**config.mk**
```make
export PLATFORM = asap7
export DESIGN_NAME = shift_reg_seq_ctrl_flat
export DESIGN_NICKNAME = d
export VERILOG_FILES = /design/src/rtl/shift_reg_seq_ctrl_pkg.sv /design/src/rtl/shift_reg_seq_ctrl_if.sv /design/src/rtl/shift_reg_seq_ctrl_tick.sv /design/src/rtl/shift_reg_seq_ctrl.sv /design/src/flat_wrapper.sv
export SDC_FILE = /design/constraint.sdc
export NUM_CORES = 1
export LEC_CHECK = 0
export BUFFER_PORTS_ARGS = -buffer_cell BUFx4_ASAP7_75t_R
export CAP_MARGIN = 20
export CORE_AREA = 0.8 0.8 6.9 7.1
export CORNER = BC
export CTS_BUF_LIST = BUFx4_ASAP7_75t_R BUFx8_ASAP7_75t_R
export CTS_CLUSTER_DIAMETER = 30
export DETAILED_ROUTE_END_ITERATION = 12
export DIE_AREA = 0 0 7.7 7.9
export MAX_ROUTING_LAYER = M5
export PLACE_DENSITY_LB_ADDON = 0.25
export SLEW_MARGIN = 10
export SYNTH_ARGS = -nofsm -noshare
export SYNTH_HDL_FRONTEND = slang
export SYNTH_SLANG_ARGS = --single-unit
```
**constraint.sdc**
```tcl
# times in ps, capacitances in fF
create_clock -name CLOCK -period 200 [get_ports CLOCK]
set_input_delay 20 -clock CLOCK [delete_from_list [all_inputs] [get_ports CLOCK]]
set_output_delay 20 -clock CLOCK [all_outputs]
set_load 1 [all_outputs]
```
**src/rtl/shift_reg_seq_ctrl_pkg.sv**
```systemverilog
// Shared types, CTRL codes and parameter legality checks for the shift register sequencer.
package shift_reg_seq_ctrl_pkg;

    typedef enum logic [1:0] {
        IDLE  = 2'd0,
        LOAD  = 2'd1,
        SHIFT = 2'd2,
        DONE  = 2'd3
    } seq_state_e;

    localparam logic [1:0] CTRL_HOLD = 2'b00;
    localparam logic [1:0] CTRL_SHL  = 2'b01;
    localparam logic [1:0] CTRL_LOAD = 2'b10;
    localparam logic [1:0] CTRL_SHR  = 2'b11;

    localparam int REG_WIDTH = 8;
    localparam int DIV_MAX   = 255;

    function automatic bit width_legal(input int width);
        return width == REG_WIDTH;
    endfunction

    function automatic bit div_legal(input int div, input int cnt_w);
        return (div >= 1) && (div <= DIV_MAX) && ((cnt_w >= 31) || (div <= (1 << cnt_w)));
    endfunction

endpackage

```
**src/rtl/shift_reg_seq_ctrl_if.sv**
```systemverilog
// Request handshake between a word producer and the shift register sequencer.
interface shift_reg_seq_ctrl_if #(
    parameter int WIDTH = 8
);
    logic             start_valid;
    logic             start_ready;
    logic [WIDTH-1:0] data_in;
    logic             dir_in;
    logic             fill_in;

    modport master (
        output start_valid, data_in, dir_in, fill_in,
        input  start_ready
    );

    modport slave (
        input  start_valid, data_in, dir_in, fill_in,
        output start_ready
    );
endinterface

```
**src/rtl/shift_reg_seq_ctrl_tick.sv**
```systemverilog
// Shift-step divider: counts 0..DIV-1 while running and flags the last count as a one-cycle tick.
module shift_tick_gen
    import shift_reg_seq_ctrl_pkg::*;
#(
    parameter int DIV   = 1,
    parameter int CNT_W = 8
) (
    input  logic CLOCK,
    input  logic RESET,
    input  logic clr,
    input  logic run,
    output logic tick
);

    localparam logic [CNT_W-1:0] TERM = CNT_W'(DIV - 1);

    logic [CNT_W-1:0] cnt_q;
    logic [CNT_W-1:0] cnt_d;

    assign tick = run && (cnt_q == TERM);

    always_comb begin
        cnt_d = cnt_q;
        if (clr) begin
            cnt_d = '0;
        end else if (run) begin
            cnt_d = tick ? '0 : cnt_q + 1'b1;
        end
    end

    always_ff @(posedge CLOCK) begin
        if (RESET) begin
            cnt_q <= '0;
        end else begin
            cnt_q <= cnt_d;
        end
    end

endmodule

```
**src/rtl/shift_reg_seq_ctrl.sv**
```systemverilog
// Sequencer that parallel-loads one word into an 8-bit universal shift register and shifts it out.
// Build option SEQ_ROTATE_EN: feed the register's own serial end back on S_IN so the word rotates.
//
// state | meaning
// IDLE  | waiting for a request, start_ready high
// LOAD  | one cycle of CTRL=10 with the latched word on D
// SHIFT | WIDTH enabled shift steps, one every DIV cycles
// DONE  | one-cycle done pulse, register held
module shift_reg_seq_ctrl
    import shift_reg_seq_ctrl_pkg::*;
#(
    parameter int WIDTH = 8,
    parameter int DIV   = 1,
    parameter int CNT_W = 8
) (
    input  logic             CLOCK,
    input  logic             RESET,
    shift_reg_seq_ctrl_if.slave req,
    input  logic             abort,
`ifdef SEQ_ROTATE_EN
    input  logic [WIDTH-1:0] reg_q,
`endif
    output logic [1:0]       ctrl_out,
    output logic             enable_out,
    output logic             s_in_out,
    output logic [WIDTH-1:0] d_out,
    output logic             busy,
    output logic             done
);

    localparam int SCNT_W = $clog2(WIDTH + 1);

    if (!width_legal(WIDTH)) begin : g_bad_width
        $error("shift_reg_seq_ctrl: WIDTH must equal the register width");
    end
    if (!div_legal(DIV, CNT_W)) begin : g_bad_div
        $error("shift_reg_seq_ctrl: DIV must be 1..255 and fit in CNT_W bits");
    end

    seq_state_e        state_q, state_d;
    logic [WIDTH-1:0]  data_q, data_d;
    logic              dir_q, dir_d;
    logic [SCNT_W-1:0] shift_cnt_q, shift_cnt_d;
    logic              tick;
    logic              tick_clr;
    logic              shift_in_bit;
    logic              start_ready;

`ifdef SEQ_ROTATE_EN
    assign shift_in_bit = dir_q ? reg_q[0] : reg_q[WIDTH-1];
`else
    logic fill_q, fill_d;
    assign shift_in_bit = fill_q;
`endif

    // Divider restarts on every LOAD and on an abort so the next transfer begins aligned.
    assign tick_clr = (state_q == LOAD) || (abort && (state_q == SHIFT));

    shift_tick_gen #(
        .DIV   (DIV),
        .CNT_W (CNT_W)
    ) u_tick (
        .CLOCK (CLOCK),
        .RESET (RESET),
        .clr   (tick_clr),
        .run   (state_q == SHIFT),
        .tick  (tick)
    );

    always_ff @(posedge CLOCK) begin
        if (RESET) begin
            state_q     <= IDLE;
            data_q      <= '0;
            dir_q       <= 1'b0;
            shift_cnt_q <= '0;
`ifndef SEQ_ROTATE_EN
            fill_q      <= 1'b0;
`endif
        end else begin
            state_q     <= state_d;
            data_q      <= data_d;
            dir_q       <= dir_d;
            shift_cnt_q <= shift_cnt_d;
`ifndef SEQ_ROTATE_EN
            fill_q      <= fill_d;
`endif
        end
    end

    always_comb begin
        state_d     = state_q;
        data_d      = data_q;
        dir_d       = dir_q;
        shift_cnt_d = shift_cnt_q;
`ifndef SEQ_ROTATE_EN
        fill_d      = fill_q;
`endif
        case (state_q)
            IDLE: begin
                if (req.start_valid) begin
                    data_d  = req.data_in;
                    dir_d   = req.dir_in;
`ifndef SEQ_ROTATE_EN
                    fill_d  = req.fill_in;
`endif
                    state_d = LOAD;
                end
            end
            LOAD: begin
                shift_cnt_d = '0;
                state_d     = abort ? IDLE : SHIFT;
            end
            SHIFT: begin
                if (tick) begin
                    shift_cnt_d = shift_cnt_q + 1'b1;
                    if (shift_cnt_q == SCNT_W'(WIDTH - 1)) begin
                        state_d = DONE;
                    end
                end
                // Abort beats completion: the final shift still happens but no done pulse.
                if (abort) begin
                    state_d = IDLE;
                end
            end
            DONE: begin
                state_d = IDLE;
            end
            default: begin
                state_d = IDLE;
            end
        endcase
    end

    always_comb begin
        ctrl_out    = CTRL_HOLD;
        enable_out  = 1'b0;
        s_in_out    = 1'b0;
        busy        = 1'b0;
        done        = 1'b0;
        start_ready = 1'b0;
        case (state_q)
            IDLE: begin
                start_ready = 1'b1;
            end
            LOAD: begin
                ctrl_out   = CTRL_LOAD;
                enable_out = 1'b1;
                busy       = 1'b1;
            end
            SHIFT: begin
                ctrl_out   = dir_q ? CTRL_SHR : CTRL_SHL;
                enable_out = tick;
                s_in_out   = shift_in_bit;
                busy       = 1'b1;
            end
            DONE: begin
                done = 1'b1;
            end
            default: begin
                start_ready = 1'b0;
            end
        endcase
    end

    assign d_out           = data_q;
    assign req.start_ready = start_ready;

endmodule

```
**src/flat_wrapper.sv**
```systemverilog
// flat-port wrapper written by rule: the top's interface ports become plain ports
module shift_reg_seq_ctrl_flat import shift_reg_seq_ctrl_pkg::*;
#(
    parameter int WIDTH = 8,
    parameter int DIV   = 1,
    parameter int CNT_W = 8
)
  (CLOCK, RESET, abort, ctrl_out, enable_out, s_in_out, d_out, busy, done, req_start_valid, req_data_in, req_dir_in, req_fill_in, req_start_ready);
  shift_reg_seq_ctrl_if #(.WIDTH(WIDTH)) req_i ();
  input  logic CLOCK;
  input  logic RESET;
  input  logic abort;
  output logic [1:0] ctrl_out;
  output logic enable_out;
  output logic s_in_out;
  output logic [WIDTH-1:0] d_out;
  output logic busy;
  output logic done;
  input wire logic [$bits(req_i.start_valid)-1:0] req_start_valid;
  input wire logic [$bits(req_i.data_in)-1:0] req_data_in;
  input wire logic [$bits(req_i.dir_in)-1:0] req_dir_in;
  input wire logic [$bits(req_i.fill_in)-1:0] req_fill_in;
  output wire logic [$bits(req_i.start_ready)-1:0] req_start_ready;
  assign req_i.start_valid = req_start_valid;
  assign req_i.data_in = req_data_in;
  assign req_i.dir_in = req_dir_in;
  assign req_i.fill_in = req_fill_in;
  assign req_start_ready = req_i.start_ready;
  shift_reg_seq_ctrl #(.WIDTH(WIDTH), .DIV(DIV), .CNT_W(CNT_W)) u_core (.CLOCK(CLOCK), .RESET(RESET), .req(req_i), .abort(abort), .ctrl_out(ctrl_out), .enable_out(enable_out), .s_in_out(s_in_out), .d_out(d_out), .busy(busy), .done(done));
endmodule
```
[After elaboration in Yosys (flattened, before gate mapping)]
Index checks and enable logic that the tools add are counted.
Word-level totals
  flip-flop bits (word level): 24
  logic and storage cells: 43
Cells by class
  $add $sub $neg: 2
  equal/unequal tests: 8
  mux-type cells: 16
  reduce and logical (&&, ||, !) cells: 11
Operator list (count)
  two-way mux 2 bit: 6
  adder 8 x 1 -> 8 bit (second input constant): 1
  zero test 8 bit: 1
  two-way mux 8 bit: 1
  one-hot mux 2 bit (4 select lines): 1
  one-hot mux 4 bit (2 select lines): 1
  inequality test 3 x 2 -> 1 bit (second input constant): 2
  adder 4 x 1 -> 4 bit (second input constant): 1
  == test 2 bit (second input constant): 2
  == test 4 x 3 -> 1 bit (second input constant): 1
  two-way mux 1 bit: 4
  two-way mux 4 bit: 1
  one-hot mux 2 bit (2 select lines): 1
  AND reduction 2 bit: 2
  OR reduction 2 bit: 2
  AND reduction 3 bit: 1
  == test 2 x 1 -> 1 bit (second input constant): 1
  logical AND 1 bit: 2
  zero test 2 bit: 1
  inequality test 2 x 1 -> 1 bit (second input constant): 1
  inequality test 2 bit (second input constant): 1
  one-hot mux 1 bit (2 select lines): 1
  nonzero test 2 bit: 1
  logical OR 1 bit: 1

[Longest topological paths before layout]
Gate-level depths: netlist of the first run.
  word-level depth: 5
  mapped depth: 6

[Hierarchy]
Synthesis of the first run repeated with hierarchy kept, for this count alone.
Second synthesis, totals
  cells, all modules: 133
  area total of the unflattened synthesis: 17.467 um^2
By module, submodules not included
  shift_reg_seq_ctrl: instances 1, cells each 96, area each 12.043 um^2
  shift_tick_gen: instances 1, cells each 37, area each 5.424 um^2

[Worst setup path before layout of the first run]
No wires, ideal clock.
  kind: register to register
  from: register u_core.u_tick.cnt_q[3]
  to: register u_core.shift_cnt_q[2]
  library setup time: 15.0 ps
  arrival time: 154.8 ps
  required time: 185.0 ps
  path slack: 30.1 ps
  cell stages (with the launch flop): 6
  buffers on the path: 1
  clock period less this slack: 169.9 ps
  path through: DFFHQNx1 -> AND4x1 -> AND4x1 -> BUFx3 -> AND5x1 -> OR3x1
Between the ends
  word-level cells in the longest chain between the ends: 4
RTL lines
  start, declared: RTL line shift_reg_seq_ctrl_tick.sv:17  | logic [CNT_W-1:0] cnt_q;
  start signal, assigned: RTL line shift_reg_seq_ctrl_tick.sv:35  | cnt_q <= cnt_d;
  zero test 8 bit: RTL line shift_reg_seq_ctrl_tick.sv:20  | assign tick = run && (cnt_q == TERM);
  logical AND 1 bit: RTL line shift_reg_seq_ctrl_tick.sv:20
  inequality test 2 x 1 -> 1 bit (no source line)
  AND reduction 2 bit (no source line)
  end signal, assigned: RTL line shift_reg_seq_ctrl.sv:83  | shift_cnt_q <= shift_cnt_d;
  end, declared: RTL line shift_reg_seq_ctrl.sv:43  | logic [SCNT_W-1:0] shift_cnt_q, shift_cnt_d;
Every way passes these cells.
A chain may end at the register's enable or synchronous reset.

[Worst setup path in the final report of the first run]
  from: register u_core.u_tick.cnt_q[7]
  to: output port enable_out
Between the ends
  word-level cells in the longest chain between the ends: 3
RTL lines
  zero test 8 bit: RTL line shift_reg_seq_ctrl_tick.sv:20
  logical AND 1 bit: RTL line shift_reg_seq_ctrl_tick.sv:20
  one-hot mux 1 bit (2 select lines): RTL line shift_reg_seq_ctrl.sv:141  | case (state_q)
  end, declared: RTL line flat_wrapper.sv:14  | output logic enable_out;
Every way passes these cells.

==> out/metrics.yaml, run 1 <==
layout_min_cycle_time_ps: 195
ys_warn_count: 1
postLayoutCoreUtil: 0.592
cpPeakStageDelay_ps: 44
netlist_top_cells_area: "DFFHQNx1, OA211x2, AO21x1"
syn_nets: 149
finalSetupTns_ps: 0
worstPathRequired_ps: 180
gp_congestion: 0.559
wl_um: 333
io_pins: 29
wl_m2_um: 133
cts_tree: "built"
vdd_drop_max_mv: 4.73
fillCellCount: 197
hold_path.class: "input port to flop"
io_buffers: 28
worstMarginPinSlew_ps: 69.1
postRouteAntennaNets: 0
hold_path_end: "u_core.fill_q"
drive_gt1_frac: 0.443
yosysTopAreaCell: "DFFHQNx1"
synth_top_flop_cell: "DFFHQNx1"
rsz0062_at_grt: "true"
synthesis.area_um2: 17.6
first_pass_iters: 3
insertion_delay_ps: 39
start_kind: "flop"
regToRegEndpoint: "u_core.fill_q"
grt_pass1_wl_um: 548
n_antenna_cell: 0
max_slew_margin: 0.784
area_delta_synth_final_pct: 26.3
crit_type: "flop to output port"
period_share: 0.975
worst_clock_skew_ps: 1.68
ctsHtreeMaxLevel: 1
syn_area_per_cell_um2: 0.130
dpl_cell_area_um2: 21.3
vias: 1317
clock-sinks: 24
synth_top_area_frac: 0.397
drv_slew: 0
finalInstanceArea_um2: 22.2
grt_max_degree: 17
highest_layer: "M5"
clockBufferDepth: 2
dr_wl_m3_um: 164
track_usage: 0.0938
r2r-start: "u_core.state_q[1]"
yosysMostFrequentCell: "DFFHQNx1"
drv_cap: 0
critPathBufInv: 2
worstPathArrival_ps: 175
start_util: 0.469
max_freq_mhz: 5130
die_height_um: 7.90
grt_pass1_vias: 1350
viasPerCell: 6.18
cp_max_fo: 3
ys_ff_latch: 24
cts_inserted_buffers: 3
hold_path_startpoint: "req_fill_in"
wl_m4_um: 25
synthArstFlopShare: 0
reg2reg_slack_ps: 29
status: "finished clean"
wl_per_cell_um: 1.56
cp_slowest_cell: "DFFHQNx1"
root_buffer: "BUFx4"
grt.overflow.total: 0
fin_nets: 183
dieWidth_um: 7.70
postSynthCellCount: 135
end_kind: "output port"
hold_viol: 0
holdPathStages: 2
ys_seq_area_frac: 0.397
drc: 0
finalSetupViolations: 0
power.density_mw_per_mm2: 16100
p_leak_nw: 14.2
std_cell_rows: 23
synth_cell_types: 28
synth.cells.most_frequent: "DFFHQNx1, INVx1, AO21x1, OA211x2, NOR2x1"
clkTransAtPathRegs_ps: 18
crit_family: "simple AND/OR/NAND/NOR gates"
drtIter0Drc: 65
fp.coreArea_um2: 37.6
die_area_um2: 60.8
post-dp-hpwl_um: 246
cp_cell_sequence: "AND4x1, AND4x2, NOR2x1, INVx1, BUFx4f"
rr_worst_depth: 5
cell usage in the layout (no fill, tap or decap), drive strengths merged:
master / netlist / layout
BUF: 10 / 42
DFFHQN: 24 / 24
INV: 19 / 19
AO21: 13 / 13
OA211: 13 / 13
NOR2: 8 / 8
AND4: 7 / 7
AND3: 6 / 6
NOR3: 5 / 5
OA21: 4 / 4
OR3: 4 / 4
AND2: 4 / 4
NAND2: 4 / 4
OR2: 3 / 3
OAI21: 3 / 3
AND5: 2 / 2
OR5: 1 / 1
AOI211: 1 / 1
XNOR2: 1 / 1
OR4: 1 / 1
AO32: 1 / 1
OA31: 1 / 1
per-stage QoR:
step	power, mW	hold slack (ps)	setup slack (ps)	std cells
floorplan	0.249	25.6	30.1	135
global placement	0.272	45.4	19.2	205
detailed placement	0.273	45.0	17.0	205
CTS	0.360	3.41	2.12	213
global route	0.371	2.53	-0.503	213
finish	0.359	4.10	4.98	213
final cells by class:
type	instances	area [um^2]	area share
sequential	24	7.03	0.316
clock buffer	3	0.306	0.0138
timing repair buffer	39	3.89	0.175
tap	46	1.34	0.0603
inverter	19	0.962	0.0433
multi-input combinational	82	8.72	0.392
per-layer routing:
layer	track usage	vias to the layer above
M7	-	-
M2	0.154	694
M4	0.0202	12
M6	-	0
M5	0.0233	0
M1	-	533
M3	0.151	78
logic make-up (layout without fill, tap and decap cells):
family          Yosys count  in the layout  synth area share
compound gates           36             36             0.223
xor+xnor                  1              1           0.00911
simple gates             45             45             0.259
buf+inv                  29             61             0.112
flops                    24             24             0.397
worst max-delay path by stage:
stage | endpoint | startpoint | slack [ps] | depth (start not counted)
after floorplan | u_core.shift_cnt_q[2] | u_core.u_tick.cnt_q[3] | 30 | 5
after global placement | enable_out | u_core.u_tick.cnt_q[6] | 19 | 5
after detailed placement | enable_out | u_core.u_tick.cnt_q[6] | 17 | 5
after CTS | enable_out | u_core.u_tick.cnt_q[7] | 2 | 5
after global routing | enable_out | u_core.u_tick.cnt_q[7] | -0.5 | 5
final | enable_out | u_core.u_tick.cnt_q[7] | 5 | 5
timing repair:
action | 4_1_cts | 5_1_grt
pin swaps | 1 | 3
setup endpoints to repair | 3 | 2
cloned | 0 | 0
setup buffers | 5 | 0
hold buffers | 0 | 0
resized for setup | 3 | 2
worst reg2reg max path: stages (launching register included):
cell and delay (ps):
DFFHQNx2 50, BUFx3 22, AND2x2 28, NAND2x1 36, NAND2x1 9, OA211x2 27
registers in the layout (all words and copies together), names as in the netlist:
register and count:
u_core.fill_q 1, u_core.u_tick.cnt_q 8, u_core.d_out 8, u_core.state_q 2, u_core.dir_q 1, u_core.shift_cnt_q 4
power by group:
group | switching, mW | internal, mW | leakage, nW | total, mW
Sequential | 0.00448 | 0.191 | 4.00 | 0.195
Clock | 0.0525 | 0.0364 | 0.228 | 0.0889
Combinational | 0.0315 | 0.0432 | 9.96 | 0.0748
Total | 0.0885 | 0.270 | 14.2 | 0.359
No activity file was read; power rests on OpenSTA's default activity.
==> run 2: changes to the inputs <==
--- a/config.mk
+++ b/config.mk
@@ -5,14 +5,15 @@
 export SDC_FILE = /design/constraint.sdc
 export NUM_CORES = 1
 export LEC_CHECK = 0
+export ABC_AREA = 1
 export BUFFER_PORTS_ARGS = -buffer_cell BUFx4_ASAP7_75t_R
 export CAP_MARGIN = 20
-export CORE_AREA = 0.8 0.8 6.9 7.1
+export CORE_AREA = 0.8 0.8 7.3 7.5
 export CORNER = BC
 export CTS_BUF_LIST = BUFx4_ASAP7_75t_R BUFx8_ASAP7_75t_R
 export CTS_CLUSTER_DIAMETER = 30
 export DETAILED_ROUTE_END_ITERATION = 12
-export DIE_AREA = 0 0 7.7 7.9
+export DIE_AREA = 0 0 8.1 8.3
 export MAX_ROUTING_LAYER = M5
 export PLACE_DENSITY_LB_ADDON = 0.25
 export SLEW_MARGIN = 10
==> run 2 against run 1 <==
  * Combinational power up 32%
  * Hold slack got worse by 2.3 ps
  * Sequential power is essentially flat
  * Worst setup slack gained 2.0 ps
  * First-iteration DRC count shrank 88%
  * Clock-buffer cell count is the same
  * Register-to-register slack got worse by 12 ps
  * Die area is 11% higher
  * Cell area rose by 12%
  * Clock skew grew 0.66 ps
  * Clock power is 10% higher
  * Critical path type unchanged
  * Largest power group unchanged
==> out/metrics.yaml, run 2 <==
status: "finished clean"
worstMarginPinSlew_ps: 63.0  # -6.12 ps
synth.cells.most_frequent: "INVx1, DFFHQNx1, NAND2x1, NOR2x1, AOI21x1"
synth_comb_area_leader: "simple AND/OR/NAND/NOR gates"
finalSetupTns_ps: 0  # unchanged
start_kind: "flop"
rsz0062_at_grt: "false"
max_slew_margin: 0.803  # +0.0191
first_pass_iters: 2  # -1
max_freq_mhz: 5180  # +1.0%
yosys.area_share.simple: 0.359  # +0.100
clkTransAtPathRegs_ps: 21  # +2 ps
postSynthCellCount: 162  # +20%
drive_gt1_frac: 0.404  # -0.0391
post-dp-hpwl_um: 260  # +5.5%
synthArstFlopShare: 0  # unchanged
track_usage: 0.0851  # -0.00866
dieWidth_um: 8.10  # +5.2%
hold_viol: 0  # unchanged
cp_max_fo: 8  # +5
yosysTopAreaCell: "DFFHQNx1"
most-common-layout-cells: "BUFx4, INVx1, DFFHQNx1"
synth_top_area_frac: 0.347  # -0.0503
startpoint: "u_core.state_q[1]"
clockBufferDepth: 2  # unchanged
crit_family: "flip-flops"
synthesis.area_um2: 20.2  # +14%
yosysMostFrequentCell: "INVx1"
synth_xor_area_frac: 0  # -0.00911
critPathBufInv: 2  # unchanged
crit_top_cell: "NAND2x2"
die_area_um2: 67.2  # +11%
dr_wl_m3_um: 167  # +1.8%
hold_path.class: "input port to flop"
worstPathRequired_ps: 180  # about the same
crit_type: "flop to output port"
grt_max_degree: 15  # -2
root_buffer: "BUFx4"
highest_layer: "M5"
start_util: 0.480  # +0.0113
layout_min_cycle_time_ps: 193  # -1.96 ps
worst_clock_skew_ps: 2.34  # +0.658 ps
p_total_uw: 394  # +9.9%
drv_slew: 0  # unchanged
grt_pass1_vias: 1385  # +2.6%
ctsHtreeMaxLevel: 1  # unchanged
synth_compound_area_frac: 0.176  # -0.0463
grt_pass1_wl_um: 571  # +4.2%
postRouteAntennaNets: 0  # unchanged
insertion_delay_ps: 41  # about the same
finalSetupViolations: 0  # unchanged
gp_congestion: 0.555  # -0.59%
io_buffers: 28  # unchanged
viasPerCell: 5.62  # -9.1%
cpPeakStageDelay_ps: 61  # +17 ps
fillCellCount: 204  # +3.6%
ys_ff_latch: 24  # unchanged
postLayoutCoreUtil: 0.595  # +0.00275
p_leak_nw: 15.8  # +11%
clock-sinks: 24  # unchanged
fp.coreArea_um2: 42.0  # +12%
area_delta_synth_final_pct: 23.9
cp_slowest_cell: "DFFHQNx2"
io_pins: 29  # unchanged
ys_warn_count: 1  # unchanged
drc: 0  # unchanged
std_cell_rows: 24  # +4.3%
syn_area_per_cell_um2: 0.124  # -4.6%
power.density_mw_per_mm2: 15800  # -2.1%
syn_nets: 176  # +18%
ys_seq_area_frac: 0.347  # -0.0503
netlist_top_cells_area: "DFFHQNx1, NAND2x1, AOI21x1"
drv_cap: 0  # unchanged
hold_path_startpoint: "RESET"
wl_m4_um: 19  # -24%
cts_inserted_buffers: 3  # unchanged
synthAdderAreaFrac: 0  # unchanged
worstPathArrival_ps: 173  # -2 ps
end_kind: "output port"
wl_um: 343  # +3.0%
multiInputGateArea_um2: 10.8  # +24%
die_height_um: 8.30  # +5.1%
cp_cell_sequence: "INVx2, NAND2x2, NAND2x2, BUFx4"
final_common_cell: "BUFx4"
fin_nets: 213  # +16%
synth_top_flop_cell: "DFFHQNx1"
drtIter0Drc: 8  # -88%
cts_tree: "built"
wl_m2_um: 140  # +5.3%
wl_per_cell_um: 1.39  # -11%
r2r-start: "u_core.state_q[0]"
period_share: 0.965  # -0.00978
synth_cell_types: 23  # -18%
grt.overflow.total: 0  # unchanged
vias: 1382  # +4.9%
vdd_drop_max_mv: 4.26  # -10%
regArea_um2: 7.07  # +0.62%
n_antenna_cell: 0  # unchanged
-- run 2: cell types whose count changed after synthesis, moves of 6 or more --
cell,before,now
AOI21x1,0,11
AO21x1,13,5
NAND2x1,3,17
NAND2x2,1,7
AND4x1,7,0
INVx1,17,27
OR4x1,1,9
-- run 2: final timing paths --
path	end	slack (ps)	cells after the start
worst min-delay path	u_core.shift_cnt_q[1]	2	3
worst max-delay path	busy	7	4
worst min register to register	u_core.u_tick.cnt_q[5]	50	2
worst max register to register	u_core.u_tick.cnt_q[6]	17	8
-- run 2: cells by family (layout without fill, tap and decap cells) --
kind of cell,count (synthesis),in the layout
and+or+nand+nor,68,68
AOI/OAI and AO/OA,32,32
buffers and inverters,38,74
DFF,24,24
-- run 2: worst register-to-register path, stage by stage (launching register included) --
cell	delay [ps]
DFFHQNx2	53
INVx6	11
NOR2x2	11
BUFx3	20
BUFx3	18
NAND3x1	16
NOR2x1	18
NAND2x1	10
AND3x2	20
-- run 2: repair_timing --
item | in CTS | in global routing
setup endpoints to repair | 3 | 2
hold endpoints to repair | 3 | 0
gates resized for setup | 3 | 2
pin swaps | 1 | 1
setup buffers | 7 | 3
hold buffers | 1 | 0
-- run 2: power by group --
group	switching [mW]	internal (mW)
combinational	0.0459	0.0526
sequential	0.00567	0.192
clock	0.0589	0.0390
-- run 2: per-stage QoR --
step           area (um^2)  cells  hold WS, ps  setup WS [ps]
2_1_floorplan         20.2    162         30.2           40.1
3_3_place_gp          23.6    231         35.6           17.0
3_5_place_dp          23.6    231         35.7           15.0
4_1_cts               24.7    243         2.31          0.192
5_1_grt               25.0    246         2.67          0.491
6_report              25.0    246         1.75           6.94
-- run 2: layer usage --
layer  GRT usage  vias up
M7             -        -
M6             -        0
M5        0.0301        0
M4        0.0220       24
M3         0.131       46
M2         0.136      720
M1             -      592
-- run 2: cell type report --
type,count,share of cell area
Timing Repair Buffer,41,0.159
Sequential cell,24,0.283
Inverter,29,0.0543
Multi-Input combinational cell,100,0.432
Tap cell,48,0.0560
Clock buffer,3,0.0123
Clock inverter,1,0.00292
